This run uses the ASAP7 PDK with modified .lib files. The gates' delay, capacitance and power values were changed, so the results differ from those of the original ASAP7. The other PDK files (.lef, .gds, wire RC) are unchanged.

`config.mk`:
```
export PLATFORM = asap7
export DESIGN_NAME = uart_tx_arbiter
export DESIGN_NICKNAME = d
export VERILOG_FILES = /design/src/rtl/uart_pkg.sv /design/src/rtl/rr_arbiter_core.sv /design/src/rtl/uart_tx_arbiter.sv
export SDC_FILE = /design/constraint.sdc
export NUM_CORES = 1
export LEC_CHECK = 0
export BC_NLDM_LIB_FILES = /design/modified/asap7sc7p5t_AO_RVT_FF_nldm_211120.lib /design/modified/asap7sc7p5t_INVBUF_RVT_FF_nldm_220122.lib /design/modified/asap7sc7p5t_OA_RVT_FF_nldm_211120.lib /design/modified/asap7sc7p5t_SIMPLE_RVT_FF_nldm_211120.lib /design/modified/asap7sc7p5t_SEQ_RVT_FF_nldm_220123.lib
export BUFFER_PORTS_ARGS = -buffer_cell BUFx2_ASAP7_75t_R
export CORE_UTILIZATION = 54
export CORNER = BC
export DETAILED_ROUTE_END_ITERATION = 12
export GPL_TIMING_DRIVEN = 0
export PLACE_DENSITY = 0.83
export SKIP_LAST_GASP = 1
export SLEW_MARGIN = 10
export SYNTH_ARGS = -nofsm -noshare
export SYNTH_HDL_FRONTEND = slang
export SYNTH_SLANG_ARGS = --single-unit
```
`constraint.sdc`:
```
# times in ps, capacitances in fF
create_clock -name pclk_i -period 792 [get_ports pclk_i]
set_input_delay 39.6 -clock pclk_i [delete_from_list [all_inputs] [get_ports pclk_i]]
set_output_delay 39.6 -clock pclk_i [all_outputs]
set_load 10 [all_outputs]
```
`src/rtl/uart_pkg.sv`:
```
// Shared types and helpers for the UART TX requester arbiter.
package uart_pkg;

  localparam int unsigned CNT_W = 8;

  // Arbiter FSM: IDLE picks an owner, OWN forwards that owner's bytes.
  typedef enum logic [0:0] {
    IDLE = 1'b0,
    OWN  = 1'b1
  } state_e;

  // Round-robin pick over up to 8 requesters: first set bit of req at or
  // above ptr, wrapping modulo n. Returns ptr when nothing is requesting.
  function automatic logic [2:0] rr_pick(input logic [7:0] req,
                                         input logic [2:0] ptr,
                                         input int unsigned n);
    logic [2:0]  pick;
    logic        found;
    logic [2:0]  cand;
    int unsigned c;
    pick  = ptr;
    found = 1'b0;
    for (int unsigned i = 0; i < 8; i++) begin
      if (i < n) begin
        c    = (32'(ptr) + i) % n;
        cand = 3'(c);
        if (!found && req[cand]) begin
          pick  = cand;
          found = 1'b1;
        end
      end
    end
    return pick;
  endfunction

endpackage

```
`src/rtl/rr_arbiter_core.sv`:
```
// Combinational round-robin priority pick, shared by TX arbiter and RX dispatcher.
module rr_arbiter_core
  import uart_pkg::*;
#(
  parameter int unsigned NUM_REQ = 4,
  parameter int unsigned ID_W    = 2
) (
  input  logic [NUM_REQ-1:0] req_i,
  input  logic [ID_W-1:0]    ptr_i,
  output logic [ID_W-1:0]    idx_o,
  output logic               any_o
);

  logic [7:0] req_ext;
  logic [2:0] ptr_ext;

  // Widen to the helper's fixed 8-way width and pick from ptr upward.
  always_comb begin
    req_ext                = '0;
    req_ext[NUM_REQ-1:0]   = req_i;
    ptr_ext                = 3'(ptr_i);
    idx_o                  = ID_W'(rr_pick(req_ext, ptr_ext, NUM_REQ));
    any_o                  = |req_i;
  end

endmodule

```
`src/rtl/uart_tx_arbiter.sv`:
```
// Frame-locking round-robin arbiter sharing one UART TX parallel port.
module uart_tx_arbiter
  import uart_pkg::*;
#(
  parameter int unsigned NUM_REQ      = 4,
  parameter int unsigned ID_W         = 2,
  parameter int unsigned MAX_BURST    = 16,
  parameter int unsigned IDLE_TIMEOUT = 32
) (
  input  logic                 pclk_i,
  input  logic                 prst_n_i,
  input  logic [NUM_REQ-1:0]   req_valid_i,
  input  logic [NUM_REQ*8-1:0] req_data_i,
  input  logic [NUM_REQ-1:0]   req_last_i,
  output logic [NUM_REQ-1:0]   req_ready_o,
  output logic [7:0]           tx_pdata_o,
  output logic                 tx_pdata_valid_o,
  input  logic                 tx_pready_i,
  output logic [ID_W-1:0]      gnt_id_o,
  output logic                 busy_o,
  output logic                 forced_rel_o
);

  state_e           state_q, state_d;
  logic [ID_W-1:0]  gnt_q, gnt_d;
  logic [ID_W-1:0]  rr_ptr_q, rr_ptr_d;
  logic [CNT_W-1:0] burst_cnt_q, burst_cnt_d;
  logic [CNT_W-1:0] idle_cnt_q, idle_cnt_d;
  logic             busy_q, busy_d;
  logic             forced_q, forced_d;

  logic [7:0]       req_bytes [NUM_REQ];
  logic [ID_W-1:0]  pick_idx;
  logic             pick_any;
  logic             own_valid;
  logic             own_last;
  logic             xfer;
  logic             release_now;
  logic [CNT_W-1:0] burst_inc;
  logic [CNT_W-1:0] idle_inc;

  rr_arbiter_core #(
    .NUM_REQ (NUM_REQ),
    .ID_W    (ID_W)
  ) u_rr (
    .req_i (req_valid_i),
    .ptr_i (rr_ptr_q),
    .idx_o (pick_idx),
    .any_o (pick_any)
  );

  // Unflatten the requester byte lanes for owner muxing.
  always_comb begin
    for (int k = 0; k < NUM_REQ; k++) begin
      req_bytes[k] = req_data_i[8*k +: 8];
    end
  end

  // Next-state, counters and the owner pass-through mux.
  always_comb begin
    state_d          = state_q;
    gnt_d            = gnt_q;
    rr_ptr_d         = rr_ptr_q;
    burst_cnt_d      = burst_cnt_q;
    idle_cnt_d       = idle_cnt_q;
    forced_d         = 1'b0;
    tx_pdata_o       = '0;
    tx_pdata_valid_o = 1'b0;
    req_ready_o      = '0;
    release_now      = 1'b0;
    own_valid        = req_valid_i[gnt_q];
    own_last         = req_last_i[gnt_q];
    xfer             = 1'b0;
    burst_inc        = burst_cnt_q + CNT_W'(1);
    idle_inc         = idle_cnt_q + CNT_W'(1);

    case (state_q)
      IDLE: begin
        if (pick_any) begin
          gnt_d       = pick_idx;
          burst_cnt_d = '0;
          idle_cnt_d  = '0;
          state_d     = OWN;
        end
      end
      OWN: begin
        tx_pdata_o          = req_bytes[gnt_q];
        tx_pdata_valid_o    = own_valid;
        req_ready_o[gnt_q]  = tx_pready_i;
        xfer                = own_valid && tx_pready_i;
        if (xfer) begin
          burst_cnt_d = burst_inc;
          idle_cnt_d  = '0;
          if (own_last) begin
            release_now = 1'b1;
          end else if (burst_inc == CNT_W'(MAX_BURST)) begin
            release_now = 1'b1;
            forced_d    = 1'b1;
          end
        end else if (!own_valid) begin
          idle_cnt_d = idle_inc;
          if (idle_inc == CNT_W'(IDLE_TIMEOUT)) begin
            release_now = 1'b1;
            forced_d    = 1'b1;
          end
        end
        if (release_now) begin
          state_d  = IDLE;
          rr_ptr_d = (gnt_q == ID_W'(NUM_REQ - 1)) ? '0 : gnt_q + ID_W'(1);
        end
      end
      default: state_d = IDLE;
    endcase

    busy_d = (state_d == OWN);
  end

  // State and registered status outputs.
  always_ff @(posedge pclk_i or negedge prst_n_i) begin
    if (!prst_n_i) begin
      state_q     <= IDLE;
      gnt_q       <= '0;
      rr_ptr_q    <= '0;
      burst_cnt_q <= '0;
      idle_cnt_q  <= '0;
      busy_q      <= 1'b0;
      forced_q    <= 1'b0;
    end else begin
      state_q     <= state_d;
      gnt_q       <= gnt_d;
      rr_ptr_q    <= rr_ptr_d;
      burst_cnt_q <= burst_cnt_d;
      idle_cnt_q  <= idle_cnt_d;
      busy_q      <= busy_d;
      forced_q    <= forced_d;
    end
  end

  assign gnt_id_o     = gnt_q;
  assign busy_o       = busy_q;
  assign forced_rel_o = forced_q;

endmodule

```
`asap7_excerpts/config.mk`:
```
# From asap7/config.mk (excerpt)
# A value set with ?= is a default, which the design's own settings replace.
export DONT_USE_CELLS          = *x1p*_ASAP7* *xp*_ASAP7*
export DONT_USE_CELLS          += SDF* ICG*
export MIN_ROUTING_LAYER       ?= M2
export MIN_CLK_ROUTING_LAYER   ?= M4
export MAX_ROUTING_LAYER       ?= M7
```
`asap7_excerpts/tech.lef`:
```
# From asap7/lef/asap7_tech_1x_201209.lef (excerpt)
LAYER M1
  TYPE ROUTING ;
  DIRECTION VERTICAL ;
  PITCH 0.036 ;
  WIDTH 0.018 ;
END M1
LAYER M2
  TYPE ROUTING ;
  DIRECTION HORIZONTAL ;
  WIDTH 0.018 ;
  PITCH 0.045 0.036 ;
END M2
LAYER M3
  TYPE ROUTING ;
  DIRECTION VERTICAL ;
  PITCH 0.036 ;
  WIDTH 0.018 ;
END M3
LAYER M4
  TYPE ROUTING ;
  DIRECTION HORIZONTAL ;
  PITCH 0.048 ;
  WIDTH 0.024 ;
END M4
LAYER M5
  TYPE ROUTING ;
  DIRECTION VERTICAL ;
  PITCH 0.048 ;
  WIDTH 0.024 ;
END M5
LAYER M6
  TYPE ROUTING ;
  DIRECTION HORIZONTAL ;
  PITCH 0.064 ;
  WIDTH 0.032 ;
END M6
LAYER M7
  TYPE ROUTING ;
  DIRECTION VERTICAL ;
  PITCH 0.064 ;
  WIDTH 0.032 ;
  TYPE ROUTING ;
  DIRECTION VERTICAL ;
END M7
# From asap7/lef/asap7sc7p5t_28_R_1x_220121a.lef (excerpt)
SITE asap7sc7p5t
  CLASS CORE ;
  SIZE 0.054 BY 0.270 ;
END asap7sc7p5t
```
`asap7_excerpts/setRC.tcl`:
```
# From asap7/setRC.tcl (excerpt)
# Resistance in kohm and capacitance in fF, per um of wire. Final timing uses extracted values instead.
set_layer_rc -layer M2 -resistance 4.62311E-02 -capacitance 1.84542E-01
set_layer_rc -layer M3 -resistance 3.63251E-02 -capacitance 1.53955E-01
set_layer_rc -layer M4 -resistance 2.03083E-02 -capacitance 1.89434E-01
set_layer_rc -layer M5 -resistance 1.93005E-02 -capacitance 1.71593E-01
set_layer_rc -layer M6 -resistance 1.18619E-02 -capacitance 1.76146E-01
set_layer_rc -layer M7 -resistance 1.25311E-02 -capacitance 1.47030E-01
set_wire_rc -signal -resistance 3.23151E-02 -capacitance 1.73323E-01
set_wire_rc -clock -resistance 5.13971E-02 -capacitance 1.44549E-01
```
`asap7_excerpts/modified/cells.lib`:
```
/* modified .lib: these are not the original PDK's values */
/* An excerpt, not the whole library; the values are the modified ones that the flow read. It holds,
   for a selection of cell families, the type with the most total area after synthesis of run 1. It
   also covers part of the worst setup path after layout of run 1. Delay tables are given for some
   arcs of that path, cut to the rows and columns near its slews and loads. Of an arc's conditions,
   only those that set its delay on the path are kept. Further tables are examples, with their first
   few index points only. All files have the units and conditions of the first. Other cells,
   attributes and tables are omitted. */
/* /design/modified/asap7sc7p5t_AO_RVT_FF_nldm_211120.lib (modified) */
library (asap7sc7p5t_AO_RVT_FF_nldm_211120) {
  delay_model : table_lookup;
  capacitive_load_unit (1,ff);
  leakage_power_unit : "1pW";
  time_unit : "1ps";
  voltage_unit : "1V";
  nom_voltage : 0.77;
  lu_table_template (delay_template_7x7_x1) {
    variable_1 : input_net_transition;
    variable_2 : total_output_net_capacitance;
  }
  power_lut_template (power_template_7x7_x1) {
    variable_1 : input_transition_time;
    variable_2 : total_output_net_capacitance;
  }
  cell (AO21x1_ASAP7_75t_R) {
    area : 0.08748;
    leakage_power () {
      value : 49.2091;
    }
    pin (Y) {
      direction : output;
      function : "(A1 * A2) + (B)";
      internal_power () {
        related_pin : "B";
        when : "(!A1 * !A2)";
        rise_power (power_template_7x7_x1) {
          index_1 ("5, 10, 20");
          index_2 ("0.72, 1.44, 2.88");
          values ( \
            "0.130791, 0.136944, 0.14228", \
            "0.124511, 0.129574, 0.135097", \
            "0.120834, 0.125424, 0.131256" \
          );
        }
      }
    }
    pin (A1) {
      direction : input;
      capacitance : 0.79361;
    }
    pin (A2) {
      direction : input;
      capacitance : 0.811741;
    }
    pin (B) {
      direction : input;
      capacitance : 0.812113;
    }
  }
  cell (AOI211x1_ASAP7_75t_R) {
    area : 0.17496;
    pin (Y) {
      direction : output;
      function : "(!A1 * !B * !C) + (!A2 * !B * !C)";
      timing () {
        related_pin : "A1";
        timing_sense : negative_unate;
        timing_type : combinational;
        cell_fall (delay_template_7x7_x1) {
          index_1 ("5, 10, 20");
          index_2 ("0.72, 1.44, 2.88, 5.76");
          values ( \
            "16.8823, 21.4338, 30.3116, 47.8623", \
            "18.2624, 22.8659, 31.7855, 49.2532", \
            "21.007, 25.8122, 34.6998, 52.2969" \
          );
        }
      }
    }
    pin (A1) {
      direction : input;
      capacitance : 1.17219;
    }
    pin (A2) {
      direction : input;
      capacitance : 1.27616;
    }
    pin (B) {
      direction : input;
      capacitance : 1.24809;
    }
    pin (C) {
      direction : input;
      capacitance : 1.35639;
    }
  }
  cell (AOI21x1_ASAP7_75t_R) {
    area : 0.11664;
    pin (Y) {
      direction : output;
      function : "(!A1 * !B) + (!A2 * !B)";
      timing () {
        related_pin : "B";
        timing_sense : negative_unate;
        timing_type : combinational;
        when : "(A1 * !A2)";
        cell_rise (delay_template_7x7_x1) {
          index_1 ("40, 80");
          index_2 ("5.76, 11.52");
          values ( \
            "47.82, 69.9678", \
            "62.297, 89.1518" \
          );
        }
      }
    }
    pin (A1) {
      direction : input;
      capacitance : 1.58693;
    }
    pin (A2) {
      direction : input;
      capacitance : 1.39491;
    }
    pin (B) {
      direction : input;
      capacitance : 1.58927;
    }
  }
}
/* /design/modified/asap7sc7p5t_INVBUF_RVT_FF_nldm_220122.lib (modified) */
library (asap7sc7p5t_INVBUF_RVT_FF_nldm_211120) {
  lu_table_template (delay_template_7x7_x1) {
    variable_1 : input_net_transition;
    variable_2 : total_output_net_capacitance;
  }
  cell (BUFx2_ASAP7_75t_R) {
    area : 0.0729;
    leakage_power () {
      value : 40.0102;
    }
    pin (Y) {
      direction : output;
      function : "A";
      timing () {
        related_pin : "A";
        timing_sense : positive_unate;
        timing_type : combinational;
        cell_rise (delay_template_7x7_x1) {
          index_1 ("10, 20");
          index_2 ("5.76, 11.52");
          values ( \
            "18.2912, 25.1188", \
            "20.6742, 27.5008" \
          );
        }
      }
    }
    pin (A) {
      direction : input;
      capacitance : 0.600124;
    }
  }
  cell (BUFx4f_ASAP7_75t_R) {
    area : 0.11664;
    pin (Y) {
      direction : output;
      function : "A";
      timing () {
        related_pin : "A";
        timing_sense : positive_unate;
        timing_type : combinational;
        cell_fall (delay_template_7x7_x1) {
          index_1 ("20, 40, 80");
          index_2 ("5.76, 11.52");
          values ( \
            "17.3487, 20.6774", \
            "21.4935, 24.9217", \
            "27.2737, 30.8625" \
          );
        }
      }
    }
    pin (A) {
      direction : input;
      capacitance : 1.13355;
    }
  }
  cell (INVx1_ASAP7_75t_R) {
    area : 0.04374;
    leakage_power () {
      value : 14.025;
    }
    pin (Y) {
      direction : output;
      function : "!A";
    }
    pin (A) {
      direction : input;
      capacitance : 0.622182;
    }
  }
  cell (INVx2_ASAP7_75t_R) {
    area : 0.05832;
    pin (Y) {
      direction : output;
      function : "!A";
      timing () {
        related_pin : "A";
        timing_sense : negative_unate;
        timing_type : combinational;
        cell_rise (delay_template_7x7_x1) {
          index_1 ("10, 20");
          index_2 ("1.44, 2.88");
          values ( \
            "5.83803, 7.93222", \
            "7.68082, 10.4745" \
          );
        }
      }
    }
    pin (A) {
      direction : input;
      capacitance : 1.20161;
    }
  }
}
/* /design/modified/asap7sc7p5t_OA_RVT_FF_nldm_211120.lib (modified) */
library (asap7sc7p5t_OA_RVT_FF_nldm_211120) {
  lu_table_template (delay_template_7x7_x1) {
    variable_1 : input_net_transition;
    variable_2 : total_output_net_capacitance;
  }
  cell (OA21x2_ASAP7_75t_R) {
    area : 0.10206;
    leakage_power () {
      value : 95.8983;
    }
    pin (Y) {
      direction : output;
      function : "(A1 * B) + (A2 * B)";
      timing () {
        related_pin : "A1";
        timing_sense : positive_unate;
        timing_type : combinational;
        cell_rise (delay_template_7x7_x1) {
          index_1 ("5, 10");
          index_2 ("1.44, 2.88");
          values ( \
            "23.1967, 26.95", \
            "25.3643, 29.1183" \
          );
        }
      }
    }
    pin (A1) {
      direction : input;
      capacitance : 0.618357;
    }
    pin (A2) {
      direction : input;
      capacitance : 0.64849;
    }
    pin (B) {
      direction : input;
      capacitance : 0.636321;
    }
  }
}
/* /design/modified/asap7sc7p5t_SIMPLE_RVT_FF_nldm_211120.lib (modified) */
library (asap7sc7p5t_SIMPLE_RVT_FF_nldm_250407) {
  lu_table_template (delay_template_7x7) {
    variable_1 : input_net_transition;
    variable_2 : total_output_net_capacitance;
  }
  power_lut_template (power_template_7x7) {
    variable_1 : input_transition_time;
    variable_2 : total_output_net_capacitance;
  }
  cell (AND2x2_ASAP7_75t_R) {
    area : 0.08748;
    cell_leakage_power : 72.1977;
    leakage_power () {
      value : 72.1977;
    }
    pin (Y) {
      direction : output;
      function : "(A * B)";
      timing () {
        related_pin : "B";
        timing_sense : positive_unate;
        timing_type : combinational;
        cell_rise (delay_template_7x7) {
          index_1 ("80, 160");
          index_2 ("1.44, 2.88");
          values ( \
            "41.5198, 45.5443", \
            "50.0149, 54.378" \
          );
        }
      }
      internal_power () {
        related_pin : "B";
        rise_power (power_template_7x7) {
          index_1 ("5, 10, 20");
          index_2 ("1.44, 2.88");
          values ( \
            "0.433106, 0.447569", \
            "0.426557, 0.439198", \
            "0.418315, 0.426134" \
          );
        }
      }
    }
    pin (A) {
      direction : input;
      capacitance : 0.605114;
    }
    pin (B) {
      direction : input;
      capacitance : 0.617402;
    }
  }
  cell (NAND2x1_ASAP7_75t_R) {
    area : 0.08748;
    cell_leakage_power : 43.0835;
    leakage_power () {
      value : 43.0835;
    }
    pin (Y) {
      direction : output;
      function : "(!A) + (!B)";
      timing () {
        related_pin : "A";
        timing_sense : negative_unate;
        timing_type : combinational;
        cell_rise (delay_template_7x7) {
          index_1 ("5, 10");
          index_2 ("0.72, 1.44");
          values ( \
            "7.36719, 9.26934", \
            "8.92428, 10.8378" \
          );
        }
      }
    }
    pin (A) {
      direction : input;
      capacitance : 1.31636;
    }
    pin (B) {
      direction : input;
      capacitance : 1.31827;
    }
  }
  cell (NOR2x1_ASAP7_75t_R) {
    area : 0.08748;
    cell_leakage_power : 29.3587;
    leakage_power () {
      value : 29.3587;
    }
    pin (Y) {
      direction : output;
      function : "(!A * !B)";
      timing () {
        related_pin : "A";
        timing_sense : negative_unate;
        timing_type : combinational;
        cell_rise (delay_template_7x7) {
          index_1 ("5, 10");
          index_2 ("0.72, 1.44, 2.88");
          values ( \
            "7.34494, 9.38989, 13.3896", \
            "8.66425, 10.7745, 14.7941" \
          );
        }
      }
    }
    pin (A) {
      direction : input;
      capacitance : 1.23107;
    }
    pin (B) {
      direction : input;
      capacitance : 1.24773;
    }
  }
  cell (OR2x2_ASAP7_75t_R) {
    area : 0.08748;
    cell_leakage_power : 75.8273;
    leakage_power () {
      value : 75.8273;
    }
    pin (Y) {
      direction : output;
      function : "(A) + (B)";
      timing () {
        related_pin : "A";
        timing_sense : positive_unate;
        timing_type : combinational;
        cell_rise (delay_template_7x7) {
          index_1 ("5, 10, 20");
          index_2 ("1.44, 2.88, 5.76");
          values ( \
            "16.8548, 19.634, 24.5335", \
            "18.6964, 21.4684, 26.377", \
            "22.1674, 24.9393, 29.8349" \
          );
        }
      }
    }
    pin (A) {
      direction : input;
      capacitance : 0.602825;
    }
    pin (B) {
      direction : input;
      capacitance : 0.600644;
    }
  }
  cell (TIEHIx1_ASAP7_75t_R) {
    area : 0.04374;
    cell_leakage_power : 0.795658;
    leakage_power () {
      value : 0.795658;
    }
    pin (H) {
      direction : output;
      function : "1";
    }
  }
  cell (XNOR2x2_ASAP7_75t_R) {
    area : 0.16038;
    cell_leakage_power : 77.1825;
    leakage_power () {
      value : 77.1825;
    }
    pin (Y) {
      direction : output;
      function : "(A * B) + (!A * !B)";
      timing () {
        related_pin : "A";
        timing_sense : non_unate;
        timing_type : combinational;
        cell_rise (delay_template_7x7) {
          index_1 ("5, 10, 20");
          index_2 ("1.44, 2.88");
          values ( \
            "29.8588, 33.1239", \
            "31.5226, 34.7954", \
            "34.4346, 37.7032" \
          );
        }
      }
    }
    pin (A) {
      direction : input;
      capacitance : 1.36362;
    }
    pin (B) {
      direction : input;
      capacitance : 1.27807;
    }
  }
}
/* /design/modified/asap7sc7p5t_SEQ_RVT_FF_nldm_220123.lib (modified) */
library (asap7sc7p5t_SEQ_RVT_FF_nldm_220123) {
  lu_table_template (delay_template_7x7) {
    variable_1 : input_net_transition;
    variable_2 : total_output_net_capacitance;
  }
  power_lut_template (passive_power_template_7x1) {
    variable_1 : input_transition_time;
  }
  cell (DFFASRHQNx1_ASAP7_75t_R) {
    area : 0.37908;
    leakage_power () {
      value : 106.776;
    }
    pin (QN) {
      direction : output;
      function : "IQN";
      timing () {
        related_pin : "CLK";
        timing_sense : non_unate;
        timing_type : rising_edge;
        cell_fall (delay_template_7x7) {
          index_1 ("10, 20, 40, 80");
          index_2 ("1.44, 2.88");
          values ( \
            "55.4108, 63.7487", \
            "59.1015, 67.4508", \
            "64.5753, 72.9124", \
            "71.8461, 80.188" \
          );
        }
      }
    }
    pin (CLK) {
      direction : input;
      capacitance : 0.533341;
      internal_power () {
        when : "(!D * !RESETN * !SETN * !QN)";
        rise_power (passive_power_template_7x1) {
          index_1 ("5, 10");
          values ( \
            "0.311085, 0.306584" \
          );
        }
      }
    }
    pin (D) {
      direction : input;
      capacitance : 0.660835;
    }
    pin (RESETN) {
      direction : input;
      capacitance : 0.851084;
    }
    pin (SETN) {
      direction : input;
      capacitance : 1.23433;
    }
    ff (IQN,IQNN) {
      clear : "!SETN";
      clocked_on : "CLK";
      next_state : "!D";
      preset : "!RESETN";
    }
  }
}
```
# results with the modified .lib
# Word level (Yosys, flattened, before mapping)
# Index checks and enable logic that the tools add are counted.
# W data, S select, Z words.
# totals
wordCells,86
output_inout_bits,17
regBits,22
input_bits,43
# classes
n_bitwise,3
reduce_logical,13
mux,45
n_eq_ne,6
addsub,6
n_lt_le_gt_ge,7
# ops
cell,n
$mux W8,7
$pmux W8 S2,2
$mux W1,22
$add A8 B1 Y8 const B,2
$bmux W8 S2,1
$lt A2 B4 Y1 const B,4
$bmux W1 S2,6
$eq A8 B5 Y1 const B,1
$eq A8 B6 Y1 const B,1
$mux W2,4
$reduce_and A2 Y1,4
$logic_and A1 B1 Y1,5
$add A2 B1 Y2 const B,2
$add A2 B2 Y2 const B,2
$and A4 B4 Y4,1
$mux W4,1
$reduce_or A4 Y1,1
$ge A3 B3 Y1 const B,1
$logic_not A1 Y1,3
$lt A2 B3 Y1 const B,1
$ne A3 B2 Y1 const B,1
$not A2 Y3,1
$demux W1 S2,1
$eq A2 B2 Y1 const B,1
5 further kinds,5

# Logic depth before layout (Yosys ltp)
# Gate-level depths: netlist of run 1.
# depth
depth_word,12
mapped_depth,8
ltp_nobuf,6

# Modules after synthesis
# Synthesis of run 1 repeated with hierarchy kept, for this count alone.
# hier_totals
hier_cells,231
hier_area_um2,27.629
# modules_own_cells
mod,seq_area_each_um2,area_per_inst_um2,cells_per_inst,n_inst
uart_tx_arbiter,8.340,26.186,215,1
rr_arbiter_core,0.000,1.443,16,1

# Worst setup path before layout of run 1
# OpenSTA, ideal clock, no wires.
# synth_timing
path_kind,register to register
startpoint,"register gnt_q[1], in the netlist gnt_id_o[1]"
endpoint,register rr_ptr_q[0]
t_arrival_ps,267.8
stages_incl_launch_ff,8
path_buffers,1
setup_time_ps,19.9
synth_period_minus_slack_ps,287.6
slack_ps,504.4
required_time_ps,772.1
path_cell_list,DFFASRHQNx1 -> BUFx4f -> INVx2 -> AOI211x1 -> AO21x1 -> AOI22x1 -> AO21x1 -> AO22x2
# synth_via
elab_chain_cells,6
elab_cells_between_ends,12
cone_classes,1 x eq/ne; 9 x mux; 2 x reduce/logical
# synth_rtl
element,line,text
start: declaration,uart_tx_arbiter.sv:25,"logic [ID_W-1:0] gnt_q, gnt_d;"
start signal: assignment,uart_tx_arbiter.sv:130,gnt_q <= gnt_d;
$bmux W1 S2 (on tied branches),"uart_tx_arbiter.sv:71, uart_tx_arbiter.sv:72",
$mux W1 (on tied branches),"uart_tx_arbiter.sv:71, uart_tx_arbiter.sv:72",
$mux W1 (tied with other cells),uart_tx_arbiter.sv:100,end else if (!own_valid) begin
$mux W1,uart_tx_arbiter.sv:91,if (xfer) begin
$mux W1,uart_tx_arbiter.sv:77,case (state_q)
$reduce_and A2 Y1 (no source line),n/a,
end signal: assignment,uart_tx_arbiter.sv:131,rr_ptr_q <= rr_ptr_d;
end: declaration,uart_tx_arbiter.sv:26,"logic [ID_W-1:0] rr_ptr_q, rr_ptr_d;"
# Parallel ways exist; a longest one is shown, timed or not. The select of a mux whose other input is x is not followed.
# A chain may end at the register's enable or synchronous reset.

# Final worst setup path of run 1
# layout_timing
startpoint,"register gnt_q[1], in the netlist gnt_id_o[1]"
endpoint,output tx_pdata_valid_o
# layout_via
elab_chain_cells,3
# layout_rtl
element,line,text
$bmux W1 S2,uart_tx_arbiter.sv:71,own_valid = req_valid_i[gnt_q];
$mux W1 (not written as such),uart_tx_arbiter.sv:71,
$mux W1,uart_tx_arbiter.sv:77,
end: declaration,uart_tx_arbiter.sv:17,"output logic tx_pdata_valid_o,"
# No other way between the ends. The select of a mux whose other input is x is not followed.

# The excerpt's cells in the synthesized netlist of run 1
# synth_cell_usage
lib_cell,n,total_area_um2
DFFASRHQNx1,22,8.340
AO21x1,34,2.974
AND2x2,27,2.362
OA21x2,13,1.327
OR2x2,11,0.962
INVx1,20,0.875
NAND2x1,10,0.875
BUFx2,7,0.510
AOI211x1,2,0.350
AOI21x1,3,0.350
BUFx4f,3,0.350
XNOR2x2,2,0.321
NOR2x1,3,0.262
INVx2,2,0.117
TIEHIx1,1,0.044
other types (18),62,7.217
total,222,27.235

# Slew, load and delay along the final worst setup path of run 1
# Extracted parasitics: loads include the wires, and delays are computed at the effective capacitance, not at the whole load.
# layout_launch
path_kind,register to output
launch_clock_arrival_ps,31.6
# layout_arcs
lib_cell,pins,edge_in_out,wire_delay_in_ps,input_transition_ps,fanout,load_cap_fF,cell_delay_ps,out_arrival_ps
DFFASRHQNx1,CLK -> QN,rise -> fall,0.0,26.6,2,2.83,68.7,100.4
BUFx4f,A -> Y,fall -> fall,0.4,35.6,10,10.33,22.5,123.3
INVx2,A -> Y,fall -> rise,0.5,16.6,3,2.76,9.3,133.0
AOI211x1,A1 -> Y,rise -> fall,0.2,11.5,2,2.52,30.0,163.2
AOI21x1,B -> Y,fall -> rise,0.2,49.2,7,7.23,56.7,220.1
AND2x2,B -> Y,rise -> rise,1.2,81.9,1,0.64,39.5,260.8
BUFx2,A -> Y,rise -> rise,0.0,12.7,1,10.26,23.6,284.4
# layout_path_end
t_arrival_ps,285.6
required_time_ps,752.4
slack_ps,466.8

# results with the modified .lib
==> results by group, run 1 <==
Timing
  – Final Skew: approximately 3.4 ps
  – RSZ-0062 raised after global routing: no
  – Slew Viols, Final: 0
  – Total negative slack: 0 ps
  – Min Tclk post-route: about 330 ps
  – Least-Margin Pin Slew: roughly 100 ps
  – # setup viols final: 0
  – Final Hold Fails: 0
  – Peak Freq: about 3000 MHz
  – Final cycle utilization of the critical path: 0.411
  – Slew margin rel.: 0.684
  – Fin worst setup slack: roughly 470 ps

Critical path
  – CP Max Fanout: 10
  – R2R cell count: 7
  – WP data arrival: 286 ps
  – Critical Path RT: roughly 750 ps
  – CP endpoint kind: primary output
  – Startpoint class of the critical path: flip-flop
  – Crit path kind: flip-flop to primary output
  – R2R Path End: rr_ptr_q[0]
  – Critical R2R Launch: gnt_id_o[1]
  – Reg2Reg Setup Slack: 481 ps

Synth
  – Synth Warn #: 1
  – Synth top area cells: DFFASRHQNx1 31%, AO21x1 11%, AND2x2 8.7%
  – Post-synthesis adder-cell area fraction: 0
  – Top cell type by total area after synthesis: DFFASRHQNx1
  – Yosys top cell area share: 0.306
  – Main combinational cell family by area after synthesis: compound AO/OA/AOI/OAI gates
  – Sequential fraction of the synthesis area: 0.306
  – Post-synth cell types: 33
  – Post-synthesis compound-gate area fraction: 0.352
  – XOR/XNOR share of the synthesized area: 0.0118
  – Synth Register Bits: 22
  – Avg Inst Size Synth: approximately 0.12 um2
  – Simple-gate area share of the yosys netlist: 0.241
  – Cell Area, Synth: approximately 27 um2
  – Synthesized instance count: ~220

GRT
  – Vias in the first global route: 2165
  – Overall Global Routing Usage: 0.0889
  – Largest net degree at the start of global routing: 23
  – First-pass GRT wire length: around 930 um
  – GRT overflow: 0

Outcome
  – Outcome: complete, no violations

Place
  – Dpl ws: ~490 ps
  – # port buffers: 57
  – HPWL Detailed: roughly 460 um
  – Routability cong.: 0.543

Finish
  – Ant diodes: 0
  – Nets@finish: between 300 and 400
  – Area Growth Syn to Fin: 25.4%
  – Share of layout cells above drive strength 1: 0.480
  – Fill count: 308

Clock tree
  – CTS buffer count: 3
  – Clk buf depth: 2
  – Hold_buf cts: 0
  – Clock Sinks: 22
  – Reg clk slew, reported paths: 27 ps
  – Setup bufs post-CTS: 0
  – Worst-Skew Late Latency: approximately 32 ps
  – Cell chosen for the clock root: BUFx2
  – Resize count post-CTS: 0
  – H-tree depth: 1
  – TritonCTS clock tree: done

Power
  – Max IR drop VDD: 0.00183 V
  – Switch Pwr: around 200 uW
  – PwrDens: approximately 11000 nW/um2
  – Seq pwr share: 0.189
  – Clock Power Share: 0.061
  – Tot Pwr: between 300 and 400 uW
  – Logic pwr share: 0.751
  – Internal power: 169 uW
  – Net Sw Frac: 0.538
  – Leak: 11.6 nW

Die
  – Initial Util: 0.548
  – Cell Rows: 26
  – Top Ports: 60
  – DIE AREA: ~83 um2
  – CORE AREA: 49.7 um2
  – Die Y: around 9.1 um
  – Die Wd: 9.10 um

Routing
  – WL/cell: 1.57 um
  – Drt first pass iters: 2
  – Drt total wl: ~560 um
  – DR iter-0 viols: 5
  – Drt via density: ~6.4
  – Vias: 2275
  – DRT M2 WL: 199 um
  – DRT antenna net count: 0
  – WL M4: 73 um
  – DRC: 0
  – WL M3: roughly 270 um

Job
  – Number of max-cap violations: 0

Worst hold path
  – Hold Crit Class: primary input to async pin
-- critical path, cell delays in order, from the launching register on --
cell	delay [ps]
DFFASRHQNx1	69
BUFx4f	23
INVx2	9
AOI211x1	30
AOI21x1	57
AND2x2	39
BUFx2	24
-- state kept, by name, summed over array words and instances (netlist names) --
| name | cells |
|---|---|
| gnt_id_o | 2 |
| rr_ptr_q | 2 |
| forced_rel_o | 1 |
| idle_cnt_q | 8 |
| busy_o | 1 |
| burst_cnt_q | 8 |
-- placed cells by master, fill, tap and decap left out, drive strengths merged, types with 11 or more instances in the layout --
master / synthesis / final
DFFASRHQN: 22 / 22
AND2: 28 / 28
OR2: 11 / 11
TIEHI: 1 / 22
INV: 22 / 22
OA211: 11 / 11
AO21: 35 / 35
OA21: 13 / 13
BUF: 14 / 75
-- cell usage after synthesis --
cell type,count
NOR2x1,3
BUFx2,7
BUFx4f,3
AO221x1,1
XNOR2x2,2
INVx2,2
AO21x1,34
OA211x2,11
AO21x2,1
AND2x4,1
OR3x1,9
OAI21x1,10
TIEHIx1,1
DFFASRHQNx1,22
AND3x1,6
INVx1,20
AO32x1,4
AO31x2,1
OA21x2,13
BUFx6f,3
NAND2x1,10
AOI22x1,3
AND5x1,2
OR2x2,11
OR4x1,3
AO22x2,1
AO22x1,3
AND2x2,27
AOI211x1,2
OR4x2,1
AOI21x1,3
AOI221x1,1
BUFx3,1
-- layout make-up --
cell class	instances	area [um2]	area share
Multi-Input combinational cell	163	16.5	0.482
Inverter	22	0.991	0.0290
Buffer	14	1.39	0.0405
Clock buffer	4	0.335	0.00982
Sequential cell	22	8.34	0.244
Tap cell	52	1.52	0.0444
Timing Repair Buffer	57	4.16	0.122
Tie cell	22	0.962	0.0282
-- metal layers --
metal	GRT usage	vias up	part of all wire
M5	0.0231	0	0.027
M7	0	-	0
M6	0	0	0
M2	0.174	1199	0.36
M3	0.182	137	0.49
M4	0.0545	19	0.13
M1	-	920	-
-- kinds of logic after synthesis --
group,after synthesis
compound gates,88
xor+xnor,2
buf+inv,36
flops,22
other cells,1
simple gates,73
-- power by group through the flow --
stage,clock [mW],combinational [mW],sequential (mW)
after global routing,0.0232,0.285,0.0703
final,0.0223,0.275,0.0692
after floorplan,0,0.235,0.0680
after CTS,0.0220,0.276,0.0691
after detailed placement,0,0.276,0.0701
after global placement,0,0.274,0.0700
-- how the worst max path moves through the flow --
stage / from / endpoint / slack [ps] / cells past startpoint
after detailed placement: gnt_id_o[1] / rr_ptr_q[0] / 487 / 7
final: gnt_id_o[1] / tx_pdata_valid_o / 467 / 6
after global placement: gnt_id_o[1] / rr_ptr_q[0] / 491 / 7
after CTS: gnt_id_o[1] / tx_pdata_valid_o / 469 / 6
after global routing: gnt_id_o[1] / tx_pdata_valid_o / 455 / 6
after floorplan: gnt_id_o[1] / rr_ptr_q[0] / 504 / 7
-- stage by stage --
step	util	hold WS [ps]	instances	cell area, um2
after floorplan	-	17.3	243	28.2
after CTS	0.688	4.00	356	34.2
final	0.688	0.350	356	34.2
after global placement	0.681	41.0	352	33.8
after global routing	0.688	2.37	356	34.2
after detailed placement	0.681	41.3	352	33.8
No activity file was read; power rests on OpenSTA's default activity.
==> run 2, diff against run 1 <==
- ABC_AREA: unset -> 1
- PLACE_DENSITY: 0.83 -> 0.81
- clock period: 792 -> 326 ps (I/O delays scaled with it)
# results with the modified .lib
==> results by group, run 2 <==
Synth
  – Main synth FF type: DFFASRHQNx1 (unchanged)
  – Yosys top cell area share: 0.275 (was 0.306)
  – Sequential fraction of the synthesis area: 0.275 (was 0.306)
  – Post-synth cell types: 32 (was 33)
  – Synth cell count leaders: 64 x NAND2x1, 26 x INVx1, 23 x NOR2x1, 22 x DFFASRHQNx1, 18 x AO22x1 (was 34 x AO21x1, 27 x AND2x2, 22 x DFFASRHQNx1, 20 x INVx1, 13 x OA21x2)
  – Synthesized instance count: 243 (was 222)
  – Most common cell in the netlist: NAND2x1 (was AO21x1)
  – Synth Warn #: 1 (unchanged)
  – Avg Inst Size Synth: 0.125 um2 (was 0.123 um2)
  – Synth top area cells: DFFASRHQNx1 27%, NAND2x1 18%, AO22x1 7.8% (was DFFASRHQNx1 31%, AO21x1 11%, AND2x2 8.7%)
  – Top cell type by total area after synthesis: DFFASRHQNx1 (unchanged)
  – Synth Register Bits: 22 (unchanged)
  – Cell Area, Synth: 30.4 um2 (was 27.2 um2)
  – Asr flop ratio synth: 1.00 (unchanged)

Critical path
  – WP data arrival: 315 ps (was 286 ps)
  – CP Max Fanout: 7 (was 10)
  – CP endpoint kind: flip-flop (was primary output)
  – Startpoint class of the critical path: flip-flop (unchanged)
  – Critical Path RT: 343 ps (was 752 ps)
  – Crit path kind: flip-flop to flip-flop (was flip-flop to primary output)

Routing
  – DRC: 0 (unchanged)
  – DRT antenna net count: 0 (unchanged)
  – Drt first pass iters: 3 (was 2)
  – DR iter-0 viols: 11 (was 5)
  – Drt total wl: 564 um (was 560 um)
  – Drt via density: 5.91 (was 6.39)
  – Vias: 2268 (was 2275)
  – WL/cell: 1.47 um (was 1.57 um)

Job
  – Number of max-cap violations: 0 (unchanged)

Finish
  – Area Growth Syn to Fin: 24.1% (was 25.4%)
  – Fin cells: 384 (was 356)
  – Top Registers: burst_cnt_q (8), idle_cnt_q (8) (unchanged)
  – Fin area: 37.7 um2 (was 34.2 um2)
  – Final core utilization: 0.694 (was 0.688)
  – Most frequent cells in the layout: 67 x BUFx2, 64 x NAND2x1, 26 x INVx1 (was 67 x BUFx2, 34 x AO21x1, 27 x AND2x2)
  – Nets@finish: 374 (was 348)
  – Most common cell after layout, fill and taps aside: BUFx2 (unchanged)
  – Share of layout cells above drive strength 1: 0.348 (was 0.480)
  – Ant diodes: 0 (unchanged)

GRT
  – First-pass GRT wire length: 935 um (was 934 um)
  – GRT busiest layer: M3 (unchanged)
  – M3 Use GR: 0.162 (was 0.182)
  – GR Util M2: 0.158 (was 0.174)
  – Vias in the first global route: 2208 (was 2165)
  – Overall Global Routing Usage: 0.0805 (was 0.0889)
  – M4 usage: 0.0482 (was 0.0545)
  – GRT overflow: 0 (unchanged)
  – Largest net degree at the start of global routing: 23 (unchanged)

Die
  – CORE AREA: 54.3 um2 (was 49.7 um2)
  – Top Ports: 60 (unchanged)
  – Cell Rows: 27 (was 26)
  – Initial Util: 0.559 (was 0.548)
  – DIE AREA: 90.2 um2 (was 82.8 um2)
  – Die Wd: 9.50 um (was 9.10 um)
  – Die Y: 9.50 um (was 9.10 um)

Clock tree
  – H-tree depth: 1 (unchanged)
  – Hold_buf cts: 3 (was 0)
  – TritonCTS clock tree: done (unchanged)
  – Clk buf depth: 2 (unchanged)
  – Reg clk slew, reported paths: 28 ps (was 27 ps)
  – Setup bufs post-CTS: 0 (unchanged)
  – Resize count post-CTS: 0 (unchanged)
  – CTS buffer count: 3 (unchanged)
  – Clock Sinks: 22 (unchanged)
  – Cell chosen for the clock root: BUFx2 (unchanged)
  – Worst-Skew Late Latency: 33 ps (was 32 ps)

Timing
  – Slew Viols, Final: 0 (unchanged)
  – Peak Freq: about 3400 MHz
  – # setup viols final: 0 (unchanged)
  – Final Hold Fails: 0 (unchanged)
  – WHS: 5.43 ps (was 0.350 ps)
  – Min Tclk post-route: about 300 ps
  – Final Skew: 3.52 ps (was 3.41 ps)
  – Final cycle utilization of the critical path: 0.913
  – RSZ-0062 raised after global routing: no (unchanged)
  – Least-Margin Pin Slew: 83.9 ps (was 101 ps)
  – Slew margin rel.: 0.738 (was 0.684)
  – Total negative slack: 0 ps (unchanged)

Power
  – Net Sw Frac: 0.622 (was 0.538)
  – Leak: 11.8 nW (was 11.6 nW)
  – Clock Power Share: 0.053 (was 0.061)
  – Max IR drop VDD: 0.00524 V (was 0.00183 V)
  – Seq pwr share: 0.156 (was 0.189)
  – PwrDens: 25200 nW/um2 (was 10700 nW/um2)
  – Switch Pwr: 591 uW (was 198 uW)
  – Internal power: 359 uW (was 169 uW)
  – Logic pwr share: 0.791 (was 0.751)

Place
  – # port buffers: 59 (was 57)
  – HPWL Detailed: 475 um (was 462 um)
  – Routability cong.: 0.522 (was 0.543)
  – Placed Area: 37.2 um2 (was 33.8 um2)
  – Post-Place Cells: 377 (was 352)

Worst hold path
  – Hold Crit Class: primary input to async pin (unchanged)

Outcome
  – Outcome: complete, no violations (unchanged)
-- run 2: cell type report --
cell class	instances	area, um2
Buffer	6	0.554
Multi-Input combinational cell	180	19.7
Sequential cell	22	8.34
Clock buffer	3	0.219
Tap cell	54	1.57
Timing Repair Buffer	62	4.52
Clock inverter	1	0.0875
Fill cell	321	16.6
Inverter	34	1.75
Tie cell	22	0.962
-- run 2: kinds of logic after synthesis --
logic type             count (synthesis)  synth area share
AO/OA/AOI/OAI                         55             0.219
XOR/XNOR                               6            0.0317
buffers and inverters                 40            0.0759
flip-flops                            22             0.275
other                                  1           0.00144
AND/OR/NAND/NOR                      119             0.398
-- run 2: worst paths after layout --
| kind | slack [ps] | to | cells past startpoint | from |
|---|---|---|---|---|
| worst max-delay path | 28 | burst_cnt_q[0] | 9 | gnt_id_o[0] |
| worst min-delay path | 5 | burst_cnt_q[3] | 4 | prst_n_i |
| worst max register to register | 28 | burst_cnt_q[0] | 9 | gnt_id_o[0] |
| worst min register to register | 57 | burst_cnt_q[2] | 1 | burst_cnt_q[2] |
| max in group asynchronous | 299 | idle_cnt_q[0] | 4 | prst_n_i |
| min in group pclk_i | 32 | idle_cnt_q[6] | 4 | tx_pready_i |
-- run 2: power by group through the flow --
stage          Combinational (mW)  Sequential (mW)  Clock (mW)
2_1_floorplan               0.656            0.147           0
3_5_place_dp                0.752            0.150           0
5_1_grt                     0.778            0.150      0.0540
4_1_cts                     0.754            0.148      0.0508
6_report                    0.751            0.148      0.0507
3_3_place_gp                0.747            0.150           0
-- run 2: layer usage --
layer / wire length, um / vias up
M2: 194 / 1179
M7: 0 / -
M5: 24 / 0
M4: 69 / 29
M1: - / 942
M6: 0 / 0
M3: 275 / 118
-- run 2: metrics by stage --
step / power (mW) / setup WS [ps]
4_1_cts: 0.953 / 27.4
3_5_place_dp: 0.903 / 32.8
5_1_grt: 0.982 / 14.0
2_1_floorplan: 0.803 / 41.6
6_report: 0.950 / 28.4
3_3_place_gp: 0.897 / 35.3
-- run 2: worst max-delay path, stage by stage, from the launching register on --
cell	delay [ps]
DFFASRHQNx1	90
NOR2x1	30
NAND2x1	15
OAI21x1	24
NOR2x2	24
NOR2x2	22
INVx5	14
NAND2x2	18
NAND2x2	15
OA21x2	26
